### config.mk
export PLATFORM = asap7
export DESIGN_NAME = a51_keystream_gen_flat
export DESIGN_NICKNAME = d
export VERILOG_FILES = /design/src/rtl/a51_keystream_gen_pkg.sv /design/src/rtl/a51_keystream_gen_if.sv /design/src/rtl/a51_lfsr.sv /design/src/rtl/a51_keystream_gen.sv /design/src/flat_wrapper.sv
export SDC_FILE = /design/constraint.sdc
export NUM_CORES = 1
export LEC_CHECK = 0
export BUFFER_PORTS_ARGS = -buffer_cell BUFx2_ASAP7_75t_R
export CORE_MARGIN = 1.5
export CORE_UTILIZATION = 55
export CORNER = WC
export DETAILED_ROUTE_END_ITERATION = 6
export PLACE_DENSITY = 0.89
export SLEW_MARGIN = 0
export SYNTH_ARGS = -nofsm -noshare
export SYNTH_HDL_FRONTEND = slang
export SYNTH_SLANG_ARGS = --single-unit
export TNS_END_PERCENT = 20
### constraint.sdc
# times in ps, capacitances in fF
create_clock -name inclock -period 1203 [get_ports inclock]
set_input_delay 240.6 -clock inclock [delete_from_list [all_inputs] [get_ports inclock]]
set_output_delay 240.6 -clock inclock [all_outputs]
set_load 1 [all_outputs]
### src/rtl/a51_keystream_gen_pkg.sv
// A5/1 keystream generator shared definitions.
// State encoding, register geometry, tap and clock-bit positions.
package a51_keystream_gen_pkg;

    localparam logic [2:0] ST_IDLE  = 3'd0;
    localparam logic [2:0] ST_KEY   = 3'd1;
    localparam logic [2:0] ST_FRAME = 3'd2;
    localparam logic [2:0] ST_MIX   = 3'd3;
    localparam logic [2:0] ST_GEN   = 3'd4;
    localparam logic [2:0] ST_HOLD  = 3'd5;

    localparam int KEY_CYCLES     = 64;
    localparam int FRAME_CYCLES   = 22;
    localparam int KS_BYTES_DEF   = 28;
    localparam int MIX_CYCLES_DEF = 100;

    localparam int R1_LEN = 19;
    localparam int R2_LEN = 22;
    localparam int R3_LEN = 23;

    localparam logic [R1_LEN-1:0] R1_TAPS = 19'h7_2000;
    localparam logic [R2_LEN-1:0] R2_TAPS = 22'h30_0000;
    localparam logic [R3_LEN-1:0] R3_TAPS = 23'h70_0080;

    localparam int R1_CLK = 8;
    localparam int R2_CLK = 10;
    localparam int R3_CLK = 10;

    function automatic logic maj3(input logic a, input logic b,
                                  input logic c);
        return (a & b) | (a & c) | (b & c);
    endfunction

endpackage

### src/rtl/a51_keystream_gen_if.sv
// Control and keystream handshake bundle of the A5/1 generator.
// master: processor side; slave: generator side.
interface a51_keystream_gen_if;

    logic        start;
    logic [63:0] key_in;
    logic [21:0] frame_in;
    logic [7:0]  ks_byte;
    logic        ks_valid;
    logic        ks_ready;
    logic        busy;
    logic        done;

    modport master (
        output start, key_in, frame_in, ks_ready,
        input  ks_byte, ks_valid, busy, done
    );

    modport slave (
        input  start, key_in, frame_in, ks_ready,
        output ks_byte, ks_valid, busy, done
    );

endinterface

### src/rtl/a51_lfsr.sv
// One A5/1 shift register: R <= {R[LEN-2:0], fb}, fb = taps ^ inject.
// Ports: en steps, clear zeroes; msb, clock bit and next msb out.
module a51_lfsr #(
    parameter int             LEN     = 19,
    parameter logic [LEN-1:0] TAPS    = '0,
    parameter int             CLK_BIT = 8
) (
    input  logic clk,
    input  logic rst_n,
    input  logic en,
    input  logic inject,
    input  logic clear,
    output logic msb,
    output logic clk_bit,
    output logic next_msb
);

    logic [LEN-1:0] r;
    logic           fb;

    assign fb = (^(r & TAPS)) ^ inject;

    always_ff @(posedge clk or negedge rst_n) begin
        if (!rst_n) begin
            r <= '0;
        end else if (clear) begin
            r <= '0;
        end else if (en) begin
            r <= {r[LEN-2:0], fb};
        end
    end

    assign msb      = r[LEN-1];
    assign clk_bit  = r[CLK_BIT];
    // msb after a step, so the output bit can use post-step values
    assign next_msb = r[LEN-2];

endmodule

### src/rtl/a51_keystream_gen.sv
// A5/1 keystream generator: key/frame load, warm-up, byte output.
// Ports: inclock, resetn, bus (start/key/frame in, ks_byte handshake out).
module a51_keystream_gen
    import a51_keystream_gen_pkg::*;
#(
    parameter int KS_BYTES   = KS_BYTES_DEF,
    parameter int MIX_CYCLES = MIX_CYCLES_DEF
) (
    input logic                inclock,
    input logic                resetn,
    a51_keystream_gen_if.slave bus
);

    logic [2:0]  state;
    logic [6:0]  step_cnt;
    logic [4:0]  byte_cnt;
    logic [63:0] key_q;
    logic [21:0] frame_q;
    logic [7:0]  ks_byte_q;
    logic        ks_valid_q;
    logic        busy_q;
    logic        done_q;

    logic c1, c2, c3;
    logic m1, m2, m3;
    logic n1, n2, n3;
    logic en1, en2, en3;
    logic bulk_step, maj_step, maj;
    logic clr, inject, ks_bit;

    assign bulk_step = (state == ST_KEY) || (state == ST_FRAME);
    assign maj_step  = (state == ST_MIX) || (state == ST_GEN);
    assign maj       = maj3(c1, c2, c3);

    assign en1 = bulk_step | (maj_step & (c1 == maj));
    assign en2 = bulk_step | (maj_step & (c2 == maj));
    assign en3 = bulk_step | (maj_step & (c3 == maj));

    // done marks the IDLE entry cycle, where start must be ignored
    assign clr = (state == ST_IDLE) & bus.start & ~done_q;

    always_comb begin
        inject = 1'b0;
        unique case (1'b1)
            state == ST_KEY:   inject = key_q[step_cnt[5:0]];
            state == ST_FRAME: inject = frame_q[step_cnt[4:0]];
            default:           inject = 1'b0;
        endcase
    end

    assign ks_bit = (en1 ? n1 : m1) ^ (en2 ? n2 : m2) ^ (en3 ? n3 : m3);

    a51_lfsr #(.LEN(R1_LEN), .TAPS(R1_TAPS), .CLK_BIT(R1_CLK)) u_r1 (
        .clk(inclock), .rst_n(resetn), .en(en1), .inject(inject),
        .clear(clr), .msb(m1), .clk_bit(c1), .next_msb(n1)
    );

    a51_lfsr #(.LEN(R2_LEN), .TAPS(R2_TAPS), .CLK_BIT(R2_CLK)) u_r2 (
        .clk(inclock), .rst_n(resetn), .en(en2), .inject(inject),
        .clear(clr), .msb(m2), .clk_bit(c2), .next_msb(n2)
    );

    a51_lfsr #(.LEN(R3_LEN), .TAPS(R3_TAPS), .CLK_BIT(R3_CLK)) u_r3 (
        .clk(inclock), .rst_n(resetn), .en(en3), .inject(inject),
        .clear(clr), .msb(m3), .clk_bit(c3), .next_msb(n3)
    );

    always_ff @(posedge inclock or negedge resetn) begin
        if (!resetn) begin
            state      <= ST_IDLE;
            step_cnt   <= '0;
            byte_cnt   <= '0;
            key_q      <= '0;
            frame_q    <= '0;
            ks_byte_q  <= '0;
            ks_valid_q <= 1'b0;
            busy_q     <= 1'b0;
            done_q     <= 1'b0;
        end else begin
            done_q <= 1'b0;
            unique case (state)
                ST_IDLE: begin
                    if (clr) begin
                        key_q    <= bus.key_in;
                        frame_q  <= bus.frame_in;
                        step_cnt <= '0;
                        byte_cnt <= '0;
                        busy_q   <= 1'b1;
                        state    <= ST_KEY;
                    end
                end
                ST_KEY: begin
                    if (step_cnt == 7'(KEY_CYCLES - 1)) begin
                        step_cnt <= '0;
                        state    <= ST_FRAME;
                    end else begin
                        step_cnt <= step_cnt + 7'd1;
                    end
                end
                ST_FRAME: begin
                    if (step_cnt == 7'(FRAME_CYCLES - 1)) begin
                        step_cnt <= '0;
                        state    <= ST_MIX;
                    end else begin
                        step_cnt <= step_cnt + 7'd1;
                    end
                end
                ST_MIX: begin
                    if (step_cnt == 7'(MIX_CYCLES - 1)) begin
                        step_cnt <= '0;
                        state    <= ST_GEN;
                    end else begin
                        step_cnt <= step_cnt + 7'd1;
                    end
                end
                ST_GEN: begin
                    ks_byte_q <= {ks_byte_q[6:0], ks_bit};
                    if (step_cnt == 7'd7) begin
                        step_cnt   <= '0;
                        ks_valid_q <= 1'b1;
                        state      <= ST_HOLD;
                    end else begin
                        step_cnt <= step_cnt + 7'd1;
                    end
                end
                ST_HOLD: begin
                    if (bus.ks_ready) begin
                        ks_valid_q <= 1'b0;
                        if (byte_cnt == 5'(KS_BYTES - 1)) begin
                            busy_q <= 1'b0;
                            done_q <= 1'b1;
                            state  <= ST_IDLE;
                        end else begin
                            byte_cnt <= byte_cnt + 5'd1;
                            state    <= ST_GEN;
                        end
                    end
                end
                default: state <= ST_IDLE;
            endcase
        end
    end

    assign bus.ks_byte  = ks_byte_q;
    assign bus.ks_valid = ks_valid_q;
    assign bus.busy     = busy_q;
    assign bus.done     = done_q;

endmodule
### src/flat_wrapper.sv
// flat-port wrapper written by rule: the top's interface ports become plain ports
module a51_keystream_gen_flat import a51_keystream_gen_pkg::*;
#(
    parameter int KS_BYTES   = KS_BYTES_DEF,
    parameter int MIX_CYCLES = MIX_CYCLES_DEF
)
  (inclock, resetn, bus_start, bus_key_in, bus_frame_in, bus_ks_ready, bus_ks_byte, bus_ks_valid, bus_busy, bus_done);
  a51_keystream_gen_if bus_i ();
  input logic inclock;
  input logic resetn;
  input wire logic [$bits(bus_i.start)-1:0] bus_start;
  input wire logic [$bits(bus_i.key_in)-1:0] bus_key_in;
  input wire logic [$bits(bus_i.frame_in)-1:0] bus_frame_in;
  input wire logic [$bits(bus_i.ks_ready)-1:0] bus_ks_ready;
  output wire logic [$bits(bus_i.ks_byte)-1:0] bus_ks_byte;
  output wire logic [$bits(bus_i.ks_valid)-1:0] bus_ks_valid;
  output wire logic [$bits(bus_i.busy)-1:0] bus_busy;
  output wire logic [$bits(bus_i.done)-1:0] bus_done;
  assign bus_i.start = bus_start;
  assign bus_i.key_in = bus_key_in;
  assign bus_i.frame_in = bus_frame_in;
  assign bus_i.ks_ready = bus_ks_ready;
  assign bus_ks_byte = bus_i.ks_byte;
  assign bus_ks_valid = bus_i.ks_valid;
  assign bus_busy = bus_i.busy;
  assign bus_done = bus_i.done;
  a51_keystream_gen #(.KS_BYTES(KS_BYTES), .MIX_CYCLES(MIX_CYCLES)) u_core (.inclock(inclock), .resetn(resetn), .bus(bus_i));
endmodule
## Word-level counts from Yosys, hierarchy flattened

Cells that the tools add are included.

- Output and inout bits: 11
- Bits in registers: 176

- Add/sub/neg operators: 2
- Muxes and demuxes: 42
- Eq/ne operators: 21
- Reduce and logical (&&, ||, !) cells: 18
- Bitwise gates (word level): 19
- Order comparisons: 2

Operator list:

| kind | number |
|---|---|
| $mux 23 | 2 |
| $mux 22 | 2 |
| $mux 19 | 2 |
| $mux 7 | 5 |
| $pmux 7 s5 | 1 |
| $reduce_xor 23->1 | 1 |
| $reduce_xor 22->1 | 1 |
| $mux 3 | 7 |
| $reduce_xor 19->1 | 1 |
| $pmux 3 s6 | 1 |
| $mux 5 | 3 |
| $mux 1 | 13 |
| $ne 2x2->1 const B | 6 |
| $pmux 5 s2 | 1 |
| $reduce_bool 2->1 | 5 |
| $and 1x1->1 | 8 |
| $reduce_and 4->1 | 2 |
| $add 7x1->7 const B | 1 |
| $eq 7x3->1 const B | 1 |
| $eq 7x5->1 const B | 1 |
| $eq 7x6->1 const B | 1 |
| $eq 7x7->1 const B | 1 |
| $lt 6x7->1 const B | 1 |
| $bmux 1 s6 | 1 |
| other kinds (19) | 36 |

## Depth between registers and ports, before layout

Gate-level depths: netlist of run 1.

- Depth after elaboration: 9
- Gate-level depth with buffers: 10
- Gate-level depth less buffers: 7

## By module

A second synthesis of run 1 with hierarchy kept.

- Cell total of the unflattened synthesis: 976
- Area total of the unflattened synthesis: 140.026 um^2

By module, submodules not included:

| module | area each (um^2) | times used | cells an instance | sequential area each (um^2) |
|---|---|---|---|---|
| a51_keystream_gen | 89.419 | 1 | 643 | 42.457 |
| a51_lfsr at u_core.u_r2 | 17.875 | 1 | 112 | 8.340 |
| a51_lfsr at u_core.u_r3 | 17.613 | 1 | 120 | 8.719 |
| a51_lfsr at u_core.u_r1 | 15.119 | 1 | 101 | 7.203 |

## Least setup slack after synthesis of run 1

Ideal clock, no wire load.

- Path kind: input-to-reg
- Start: input port bus_start
- End: register u_core.key_q[38]
- Cell stages on the path: 6
- Arrival time: 521.6 ps
- Required time: 1168.1 ps
- Path slack: 646.6 ps
- Setup time: 34.9 ps
- Cells stage by stage: AND2x2 > AND3x1 > AND2x2 > BUFx2 > BUFx2 > AO21x1

- Longest elaborated chain between the ends: 3

Ends and longest elaborated chain:

| element | RTL line | RTL |
|---|---|---|
| start: declaration | flat_wrapper.sv:11 | `input wire logic [$bits(bus_i.start)-1:0] bus_start;` |
| $and 1x1->1 (2 in series) | a51_keystream_gen.sv:40 | `assign clr = (state == ST_IDLE) & bus.start & ~done_q;` |
| $reduce_and 2->1 (no source line) | n/a |  |
| end signal: assignment | a51_keystream_gen.sv:84 | `key_q <= bus.key_in;` |
| end: declaration | a51_keystream_gen.sv:17 | `logic [63:0] key_q;` |

Every way passes these cells.
A chain may end at the register's enable or synchronous reset.

## Worst setup path after layout of run 1

- Start: register u_core.state[1]
- End: register u_core.ks_byte_q[0], in the netlist u_core.bus.ks_byte[0]

- Longest elaborated chain between the ends: 7
- Elaborated cells between the ends (all ways): 17

Ends and longest elaborated chain:

| element | RTL line | RTL |
|---|---|---|
| start: declaration | a51_keystream_gen.sv:14 | `logic [2:0] state;` |
| start signal: assignment | a51_keystream_gen.sv:70 | `state <= ST_IDLE;` |
| start signal: assignment | a51_keystream_gen.sv:89 | `state <= ST_KEY;` |
| start signal: assignment | a51_keystream_gen.sv:95 | `state <= ST_FRAME;` |
| $eq 3x2->1 / $eq 3x3->1 (equally long branches) | a51_keystream_gen.sv:32, a51_keystream_gen.sv:81 |  |
| $logic_or 1x1->1 | a51_keystream_gen.sv:32 | `assign maj_step = (state == ST_MIX) \|\| (state == ST_GEN);` |
| $and 1x1->1, on equally long branches | a51_keystream_gen.sv:35, a51_keystream_gen.sv:36 |  |
| $or 1x1->1, on equally long branches | a51_keystream_gen.sv:35, a51_keystream_gen.sv:36 |  |
| $mux 1 | a51_keystream_gen.sv:51 | `assign ks_bit = (en1 ? n1 : m1) ^ (en2 ? n2 : m2) ^ (en3 ? n3 : m3);` |
| $xor 1x1->1 (2 in series) | a51_keystream_gen.sv:51 |  |
| end signal: assignment | a51_keystream_gen.sv:117 | `ks_byte_q <= {ks_byte_q[6:0], ks_bit};` |
| end: declaration | a51_keystream_gen.sv:19 | `logic [7:0] ks_byte_q;` |

Parallel ways exist; a longest one is shown, timed or not.

==> flow_summary.toml, run 1 <==
[global_route]
track_usage_pct = 8.960
grt_max_degree = 91
grt_pass1_vias = 8099
gr-total-overflow = 0
grt_first_pass_wirelength_um = 4078

[clock_tree]
cts.repair.resized = 0
cts_max_path_buffers = 2
tritoncts = "done"
cts_num_sinks = 176
root_buffer = "BUFx4"
postCtsHoldBufs = 0
post-cts-setup-buffers = 0
cts.reportedPaths.clkPinSlew_ps = 26
numCtsBuffers = 17
clk_latency_ps = 130
htreeDepth = 4

[critical_path]
critPathKind = "reg2reg"
crit_path_top_delay_cell = "NAND2x1"
cp_max_fo = 52
cp_slowest_stage_delay_ps = 118
arrival_ps = 839
cpLargestDelayFamily = "buffers and inverters"
cp.required_ps = 1296
path_buf_inv = 2
endpoint_kind = "register"
startpoint_type = "register"
path_cells = "BUFx3 > NAND2x1 > XNOR2x2 > NAND2x1 > BUFx2 > AO21x1 > AO21x1 > AO31x2"

[final_layout]
antenna_cells = 0
fillers = 1087
multi_input_area_um2 = 55.87
nets = 1211
drive_above_1_share_pct = 22.59
register_area_um2 = 66.72
fin_cells = 1245
syn_to_final_growth_pct = 14.27

[pwr]
swShare_pct = 39.95
pwr_density_cell_nw_per_um2 = 4674
clockPowerShare_pct = 15.0
combPwrFrac_pct = 49.0
vdd.ir_drop.worst_mv = 2.100
switchingPower_w = 0.0002813
power.total_w = 0.0007041
p_int_w = 0.0004215
power.share.sequential_pct = 36.0
p_leak_nw = 1348

[route]
wl_per_cell_um = 2.047
vias_per_cell = 7.345
postRouteAntennaNets = 0
detail_route.iter0.violations = 284
num_vias = 9144
wirelength_um = 2549
dr.pass1.iters = 4
route.detailed.drc = 0

[die]
fp.dieW_um = 18.48
rows = 56
coreArea_um2 = 233.5
pin_count = 101
fp.dieH_um = 18.48
dieArea_um2 = 341.6
start_util_pct = 56.46

[yosys]
syn_inst = 881
yosysWarnings = 1
synth_top_area_share_pct = 50.61
synthArstFlopShare_pct = 100.0
avgSynthCellArea_um2 = 0.1496
syn_area_um2 = 131.8
ys_types = 37
synthTopCellsByArea = "DFFASRHQNx1 (51%), AO21x1 (7.1%), OAI21x1 (6.3%), OR3x1 (5.2%), NAND2x1 (4.2%)"
yosysTopAreaCell = "DFFASRHQNx1"
synthFlopType = "DFFASRHQNx1"
seq_area_frac_synth_pct = 50.61
synth-seq-cells = 176

[outcome]
status = "finished clean"

[placement]
portBuffers = 100
dp_cells = 1214
dp_hpwl_um = 1769
globalplace.congestion = 0.5696

[sta]
final-max-slew-violation-count = 0
setup_violations = 0
grt_setup_unrepaired = "no"
finalClockSkew_ps = 12.31
fmax_ghz = 1.340
hold_viol_final = 0
tightest_slew_ps = 269.4
fin_crit_sh_pct = 62.04
slew_headroom_pct = 15.81
setup_tns_ps = 0
period_minus_slack_ps = 746.4

[run]
maxCapViolCount = 0

[hold_path]
hp-class = "reg2reg"
## worst paths after layout
path                                                from                                end  slack (ps)  cells past startpoint
max                          u_core.state[1]$_DFFE_PN0P_  u_core.bus.ks_byte[0]$_DFFE_PN0P_         457                      8
min                        u_core.u_r2.r[18]$_DFFE_PN0P_      u_core.u_r2.r[19]$_DFFE_PN0P_          72                      1
max reg2reg                  u_core.state[1]$_DFFE_PN0P_  u_core.bus.ks_byte[0]$_DFFE_PN0P_         457                      8
min reg2reg                u_core.u_r2.r[18]$_DFFE_PN0P_      u_core.u_r2.r[19]$_DFFE_PN0P_          72                      1
max in group asynchronous                         resetn      u_core.u_r3.r[21]$_DFFE_PN0P_         840                      2
min in group asynchronous                         resetn      u_core.u_r3.r[16]$_DFFE_PN0P_         128                      1
## state kept, by name, indices dropped and copies added, names as in the netlist
name                 cells
u_core.state             3
u_core.u_r3.r           23
u_core.u_r2.r           22
u_core.frame_q          22
u_core.bus.ks_byte       8
u_core.byte_cnt          5
u_core.bus.done          1
u_core.key_q            64
u_core.bus.busy          1
u_core.step_cnt          7
u_core.u_r1.r           19
u_core.bus.ks_valid      1
## metrics by stage
step                      cell area, µm²  setup slack (ps)  util [%]  hold slack [ps]
after CTS                          150.6             461.3     64.51            73.27
final                              150.6             456.6     64.51            72.50
after global routing               150.6             434.5     64.51            75.98
after global placement             145.3             459.9     62.22            78.87
after floorplan                    139.5             646.6         -            77.73
after detailed placement           145.3             457.2     62.22            79.64
## cell families after synthesis
family	synth area share [%]
buffers and inverters	6.979
DFF	50.61
and+or+nand+nor	19.54
xor gates and xnor gates	1.095
other	0.03318
AOI/OAI and AO/OA	21.74
## worst reg2reg max path, stage by stage (launching register included)
cell,delay (ps)
DFFASRHQNx1,88
BUFx3,90
NAND2x1,120
XNOR2x2,99
NAND2x1,72
BUFx2,107
AO21x1,71
AO21x1,36
AO31x2,32
## layer usage
| metal | vias to the layer above | wire length (µm) | GRT usage (%) |
|---|---|---|---|
| M4 | 72 | 369 | 2.740 |
| M2 | 4970 | 831 | 21.49 |
| M7 | - | 0 | 0 |
| M3 | 769 | 1260 | 17.40 |
| M1 | 3333 | - | - |
| M5 | 0 | 89 | 2.517 |
| M6 | 0 | 0 | 0 |
## synthesized netlist by cell type, types with 2 or more instances
cell type and n:
AND2x2 10, AND3x1 59, AND4x1 5, AO21x1 107, AO221x1 2, AOI21x1 2, BUFx12f 5, BUFx2 55
BUFx3 6, DFFASRHQNx1 176, INVx1 72, NAND2x1 63, NOR2x1 52, NOR3x1 3, OA211x2 45, OA21x2 23
OA31x2 3, OA33x2 8, OAI21x1 71, OR2x2 10, OR3x1 79, OR4x1 2, OR5x1 2, XNOR2x2 8
## final cells by class
type	count	share of cell area, %
Multi-Input combinational cell	564	37.09
Inverter	73	2.129
Sequential cell	176	44.29
Clock inverter	13	1.268
Tie cell	176	5.110
Tap cell	112	2.168
Clock buffer	18	2.284
Timing Repair Buffer	113	5.662
## placed cells by master, fill, tap and decap left out, types with 10 or more instances in the layout
cell | netlist | routed
OR2x2 | 10 | 10
OA21x2 | 23 | 23
OR3x1 | 79 | 79
AND3x1 | 59 | 59
AO21x1 | 107 | 107
NAND2x1 | 63 | 63
BUFx2 | 55 | 106
DFFASRHQNx1 | 176 | 176
TIEHIx1 | 1 | 176
OA211x2 | 45 | 45
BUFx10 | 0 | 16
INVx1 | 72 | 72
NOR2x1 | 52 | 52
OAI21x1 | 71 | 71
AND2x2 | 10 | 10
## power groups by stage
stage               Combinational (W)  Sequential, W  Clock (W)
global placement             0.000336       0.000255          0
CTS                          0.000343       0.000253   0.000106
finish                       0.000345       0.000253   0.000106
global route                 0.000361       0.000257   0.000111
floorplan                    0.000323       0.000248          0
detailed placement           0.000342       0.000255          0
(Power assumes the default switching activity.)
==> inputs of run 2 (changes only) <==
--- a/config.mk
+++ b/config.mk
@@ -5,6 +5,7 @@
 export SDC_FILE = /design/constraint.sdc
 export NUM_CORES = 1
 export LEC_CHECK = 0
+export ABC_AREA = 1
 export BUFFER_PORTS_ARGS = -buffer_cell BUFx2_ASAP7_75t_R
 export CORE_MARGIN = 1.5
 export CORE_UTILIZATION = 55
==> constraint.sdc (replaced) <==
# times in ps, capacitances in fF
create_clock -name inclock -period 740 [get_ports inclock]
set_input_delay 148 -clock inclock [delete_from_list [all_inputs] [get_ports inclock]]
set_output_delay 148 -clock inclock [all_outputs]
set_load 1 [all_outputs]
==> flow_summary.toml, run 2 <==
[clock_tree]
clk_latency_ps = 131
root_buffer = "BUFx4"
postCtsHoldBufs = 0
post-cts-setup-buffers = 0
cts_max_path_buffers = 2
cts.reportedPaths.clkPinSlew_ps = 24
cts_num_sinks = 176
htreeDepth = 4
cts.repair.resized = 0
tritoncts = "done"
numCtsBuffers = 17

[critical_path]
critPathKind = "reg2reg"
reg2reg_slack_ps = 106
endpoint_kind = "register"
startpoint_type = "register"
r2r_cells = 12
arrival_ps = 726
cp.required_ps = 832
cp_max_fo = 52
r2r-start = "u_core.step_cnt[0]$_DFFE_PN0P_"
r2r_end = "u_core.u_r1.r[0]$_DFFE_PN0P_"

[yosys]
syn_inst = 905
synth_top_area_share_pct = 50.04
avgSynthCellArea_um2 = 0.1473
synthTopCellsByArea = "DFFASRHQNx1 (50%), NOR2x1 (9.7%), AO21x1 (7.2%), AO22x1 (5.8%), OAI21x1 (5.0%)"
yosysWarnings = 1
netlist_top_cells_count = "DFFASRHQNx1 (176), NOR2x1 (148), INVx1 (116), AO21x1 (110), AO22x1 (59)"
syn_area_um2 = 133.3
synth-seq-cells = 176
synthArstFlopShare_pct = 100.0
synthFlopType = "DFFASRHQNx1"
yosysTopAreaCell = "DFFASRHQNx1"
yosysMostFrequentCell = "DFFASRHQNx1"
seq_area_frac_synth_pct = 50.04
ys_types = 40

[pwr]
p_leak_nw = 1323
vdd.ir_drop.worst_mv = 3.027
pwr_density_cell_nw_per_um2 = 7306

[final_layout]
antenna_cells = 0
syn_to_final_growth_pct = 14.51
final_cell_mix = "DFFASRHQNx1 (176), TIEHIx1 (176), NOR2x1 (148)"
drive_above_1_share_pct = 18.61
top_regs = "u_core.key_q (64), u_core.u_r3.r (23)"
nets = 1244
largest_register = "u_core.key_q"
largest_register_ffs = 64

[global_route]
grt_max_degree = 85
gr-total-overflow = 0
track_usage_pct = 8.463
grt_first_pass_wirelength_um = 3895
grt_pass1_vias = 8069

[die]
coreArea_um2 = 239.3
fp.dieH_um = 18.57
pin_count = 101
fp.dieW_um = 18.57
start_util_pct = 55.71
dieArea_um2 = 344.8
rows = 57

[route]
dr.pass1.iters = 4
detail_route.iter0.violations = 293
m4_length_um = 257
wl_per_cell_um = 1.870
route.detailed.drc = 0
m2_length_um = 900
wirelength_um = 2393
wl_m3_um = 1136
postRouteAntennaNets = 0
vias_per_cell = 6.699
num_vias = 8575

[placement]
dp_hpwl_um = 1710
globalplace.congestion = 0.5611
portBuffers = 100
dpl_worst_slack_ps = 123.9

[sta]
fmax_ghz = 1.578
hold_viol_final = 0
tightest_slew_ps = 237.5
finalClockSkew_ps = 12.28
slew_headroom_pct = 25.78
setup_violations = 0
final-max-slew-violation-count = 0
setup_tns_ps = 0
worst_slack_ps = 106.1
fin_crit_sh_pct = 85.66
grt_setup_unrepaired = "no"
period_minus_slack_ps = 633.9

[run]
maxCapViolCount = 0

[outcome]
status = "finished clean"

[hold_path]
hp-class = "in2async"
run 2: area by class of cell:
class	count	area (µm²)
flip-flops and latches	176	66.72
inverters	126	5.715
clock buffers	22	4.301
clock inverters	9	1.079
multi-input cells	548	55.61
well taps	114	3.324
tie cells	176	7.698
repair buffers	109	8.238
fillers	1135	86.66
run 2: critical path, stage by stage, from the launching register on:
cell and delay [ps]:
DFFASRHQNx1 108, BUFx5 94, NOR2x2 72, INVx2 42, OA21x2 42, AND3x1 39
NOR2x1 18, OAI21x1 21, NOR2x1 28, INVx1 31, NAND2x2 23, AND2x2 37
OAI21x1 17
run 2: power breakdown:
group | leakage (nW) | internal [W] | switching (W)
clock network | 103 | 0.0000997 | 0.0000835
registers | 375 | 0.000333 | 0.0000677
logic | 845 | 0.000227 | 0.000303
total | 1320 | 0.000660 | 0.000454
run 2: cell families after synthesis:
kind of cell / synth area share [%]
compound gates: 23.37
fa+ha+maj: 0.09841
xor+xnor: 1.323
simple gates: 16.92
other cells: 0.03280
buf+inv: 8.223
flops: 50.04
run 2: through the flow:
| step | hold slack [ps] | instances | utilization [%] | power [W] | instance area (µm²) |
|---|---|---|---|---|---|
| finish | 34.52 | 1280 | 63.79 | 0.001116 | 152.7 |
| global route | 37.49 | 1280 | 63.79 | 0.001157 | 152.7 |
| CTS | 43.75 | 1280 | 63.79 | 0.001115 | 152.7 |
| detailed placement | 85.66 | 1249 | 61.54 | 0.0009309 | 147.3 |
| global placement | 84.33 | 1249 | 61.54 | 0.0009217 | 147.3 |
| floorplan | 82.27 | 1080 | - | 0.0008975 | 141.0 |
run 2: worst max-delay path by stage:
stage	startpoint	to	depth (start not counted)
after CTS	u_core.step_cnt[0]$_DFFE_PN0P_	u_core.u_r1.r[0]$_DFFE_PN0P_	12
after global routing	u_core.step_cnt[0]$_DFFE_PN0P_	u_core.u_r1.r[0]$_DFFE_PN0P_	12
final	u_core.step_cnt[0]$_DFFE_PN0P_	u_core.u_r1.r[0]$_DFFE_PN0P_	12
after floorplan	u_core.state[1]$_DFFE_PN0P_	u_core.bus.ks_byte[0]$_DFFE_PN0P_	11
after global placement	u_core.step_cnt[0]$_DFFE_PN0P_	u_core.u_r1.r[0]$_DFFE_PN0P_	12
after detailed placement	u_core.step_cnt[0]$_DFFE_PN0P_	u_core.u_r1.r[0]$_DFFE_PN0P_	12
run 2: layer usage:
| layer | GRT usage [%] | vias up | share of wire [%] |
|---|---|---|---|
| M6 | 0 | 0 | 0 |
| M3 | 15.96 | 539 | 47 |
| M1 | - | 3260 | - |
| M4 | 2.676 | 76 | 11 |
| M2 | 20.53 | 4698 | 38 |
| M7 | 0 | - | 0 |
| M5 | 2.710 | 2 | 4.1 |
==> inputs of run 3 (changes only) <==
--- a/config.mk
+++ b/config.mk
@@ -7,11 +7,13 @@
 export LEC_CHECK = 0
 export ABC_AREA = 1
 export BUFFER_PORTS_ARGS = -buffer_cell BUFx2_ASAP7_75t_R
+export CELL_PAD_IN_SITES_DETAIL_PLACEMENT = 1
+export CELL_PAD_IN_SITES_GLOBAL_PLACEMENT = 1
 export CORE_MARGIN = 1.5
-export CORE_UTILIZATION = 55
+export CORE_UTILIZATION = 49
 export CORNER = WC
 export DETAILED_ROUTE_END_ITERATION = 6
-export PLACE_DENSITY = 0.89
+export PLACE_DENSITY = 0.94
 export SLEW_MARGIN = 0
 export SYNTH_ARGS = -nofsm -noshare
 export SYNTH_HDL_FRONTEND = slang
==> flow_summary.toml, run 3 (synthesized netlist as in run 2, its figures left out) <==
[pwr]
combPwrFrac_pct = 48.1
clockPowerShare_pct = 16.1
p_leak_nw = 1323
power.share.sequential_pct = 35.8
p_int_w = 0.0006494
vdd.ir_drop.worst_mv = 5.055
swShare_pct = 42.00
power.total_w = 0.001122
switchingPower_w = 0.0004713
pwr_density_cell_nw_per_um2 = 7286

[sta]
tightest_slew_ps = 241.2
fin_crit_sh_pct = 84.71
slew_headroom_pct = 24.63
finalClockSkew_ps = 10.60
period_minus_slack_ps = 626.8
setup_violations = 0
setup_tns_ps = 0
grt_setup_unrepaired = "no"
whs_ps = 29.96
fmax_ghz = 1.595
final-max-slew-violation-count = 0
hold_viol_final = 0
worst_slack_ps = 113.2

[final_layout]
antenna_cells = 0
final_cell_mix = "DFFASRHQNx1 (176), TIEHIx1 (176), NOR2x1 (148)"
syn_to_final_growth_pct = 15.49
top_regs = "u_core.key_q (64), u_core.u_r3.r (23)"
largest_register_ffs = 64
fin_cells = 1290
fillers = 1858
drive_above_1_share_pct = 18.89
largest_register = "u_core.key_q"
nets = 1247

[placement]
portBuffers = 100
dpl_worst_slack_ps = 138.7
dp_cells = 1258
dp_hpwl_um = 1923
globalplace.congestion = 0.5696

[route]
num_vias = 8837
dr.pass1.iters = 4
postRouteAntennaNets = 0
detail_route.iter0.violations = 269
route.detailed.drc = 0
wirelength_um = 2717
wl_per_cell_um = 2.106
vias_per_cell = 6.850

[die]
rows = 60
fp.dieW_um = 19.50
start_util_pct = 49.97
pin_count = 101
coreArea_um2 = 266.8
dieArea_um2 = 380.1
fp.dieH_um = 19.50

[clock_tree]
postCtsHoldBufs = 0
root_buffer = "BUFx4"
cts.repair.resized = 0
cts_max_path_buffers = 2
htreeDepth = 4
cts_num_sinks = 176
tritoncts = "done"
numCtsBuffers = 17
clk_latency_ps = 131
cts.reportedPaths.clkPinSlew_ps = 29
post-cts-setup-buffers = 0

[global_route]
track_usage_pct = 8.638
grt_first_pass_wirelength_um = 4356
gr-total-overflow = 0
grt_max_degree = 91
grt_pass1_vias = 8407

[critical_path]
r2r_cells = 12
arrival_ps = 721
endpoint_kind = "register"
startpoint_type = "register"
critPathKind = "reg2reg"
cp_max_fo = 43
cp.required_ps = 834

[run]
maxCapViolCount = 0

[outcome]
status = "finished clean"

[hold_path]
hp-class = "in2async"
run 3: final timing paths:
path / to / startpoint / slack [ps]
hold / removal: u_core.key_q[4]$_DFFE_PN0P_ / resetn / 30
setup / recovery: u_core.u_r1.r[0]$_DFFE_PN0P_ / u_core.step_cnt[0]$_DFFE_PN0P_ / 113
setup reg to reg: u_core.u_r1.r[0]$_DFFE_PN0P_ / u_core.step_cnt[0]$_DFFE_PN0P_ / 113
max in group asynchronous: u_core.u_r3.r[14]$_DFFE_PN0P_ / resetn / 460
hold reg to reg: u_core.byte_cnt[1]$_DFFE_PN0P_ / u_core.byte_cnt[1]$_DFFE_PN0P_ / 89
min in group inclock: u_core.key_q[9]$_DFFE_PN0P_ / bus_key_in[9] / 45
run 3: cell type report:
class,count,area [µm²],area share [%]
sequential,176,66.72,43.33
multi-input combinational,548,55.61,36.11
timing repair buffer,112,8.456,5.491
tie,176,7.698,4.999
inverter,126,5.715,3.711
clock buffer,18,3.572,2.320
tap,120,3.499,2.272
clock inverter,14,2.726,1.770
run 3: stage by stage:
step | util, % | cell area, µm²
floorplan | - | 141.0
global placement | 55.36 | 147.7
detailed placement | 55.36 | 147.7
CTS | 57.72 | 154.0
global route | 57.72 | 154.0
finish | 57.72 | 154.0
run 3: power by group through the flow:
| stage | registers, W | clock network [W] | logic, W |
|---|---|---|---|
| 5_1_grt | 0.000406 | 0.000189 | 0.000570 |
| 3_5_place_dp | 0.000404 | 0 | 0.000533 |
| 3_3_place_gp | 0.000402 | 0 | 0.000522 |
| 2_1_floorplan | 0.000390 | 0 | 0.000508 |
| 4_1_cts | 0.000401 | 0.000183 | 0.000539 |
| 6_report | 0.000401 | 0.000181 | 0.000540 |
run 3: critical path: stages, from the launching register on:
cell         delay [ps]
DFFASRHQNx1         116
BUFx5                91
NOR2x2               67
INVx2                37
OA21x2               40
AND3x1               40
NOR2x1               18
OAI21x1              21
NOR2x1               31
INVx1                31
NAND2x2              24
AND2x2               37
OAI21x1              17
run 3: layer usage:
metal  global-route usage, %  routed length [µm]
M3                     17.42                1360
M7                         0                   0
M5                     2.683                 106
M4                     2.588                 264
M6                         0                   0
M2                     19.72                 985
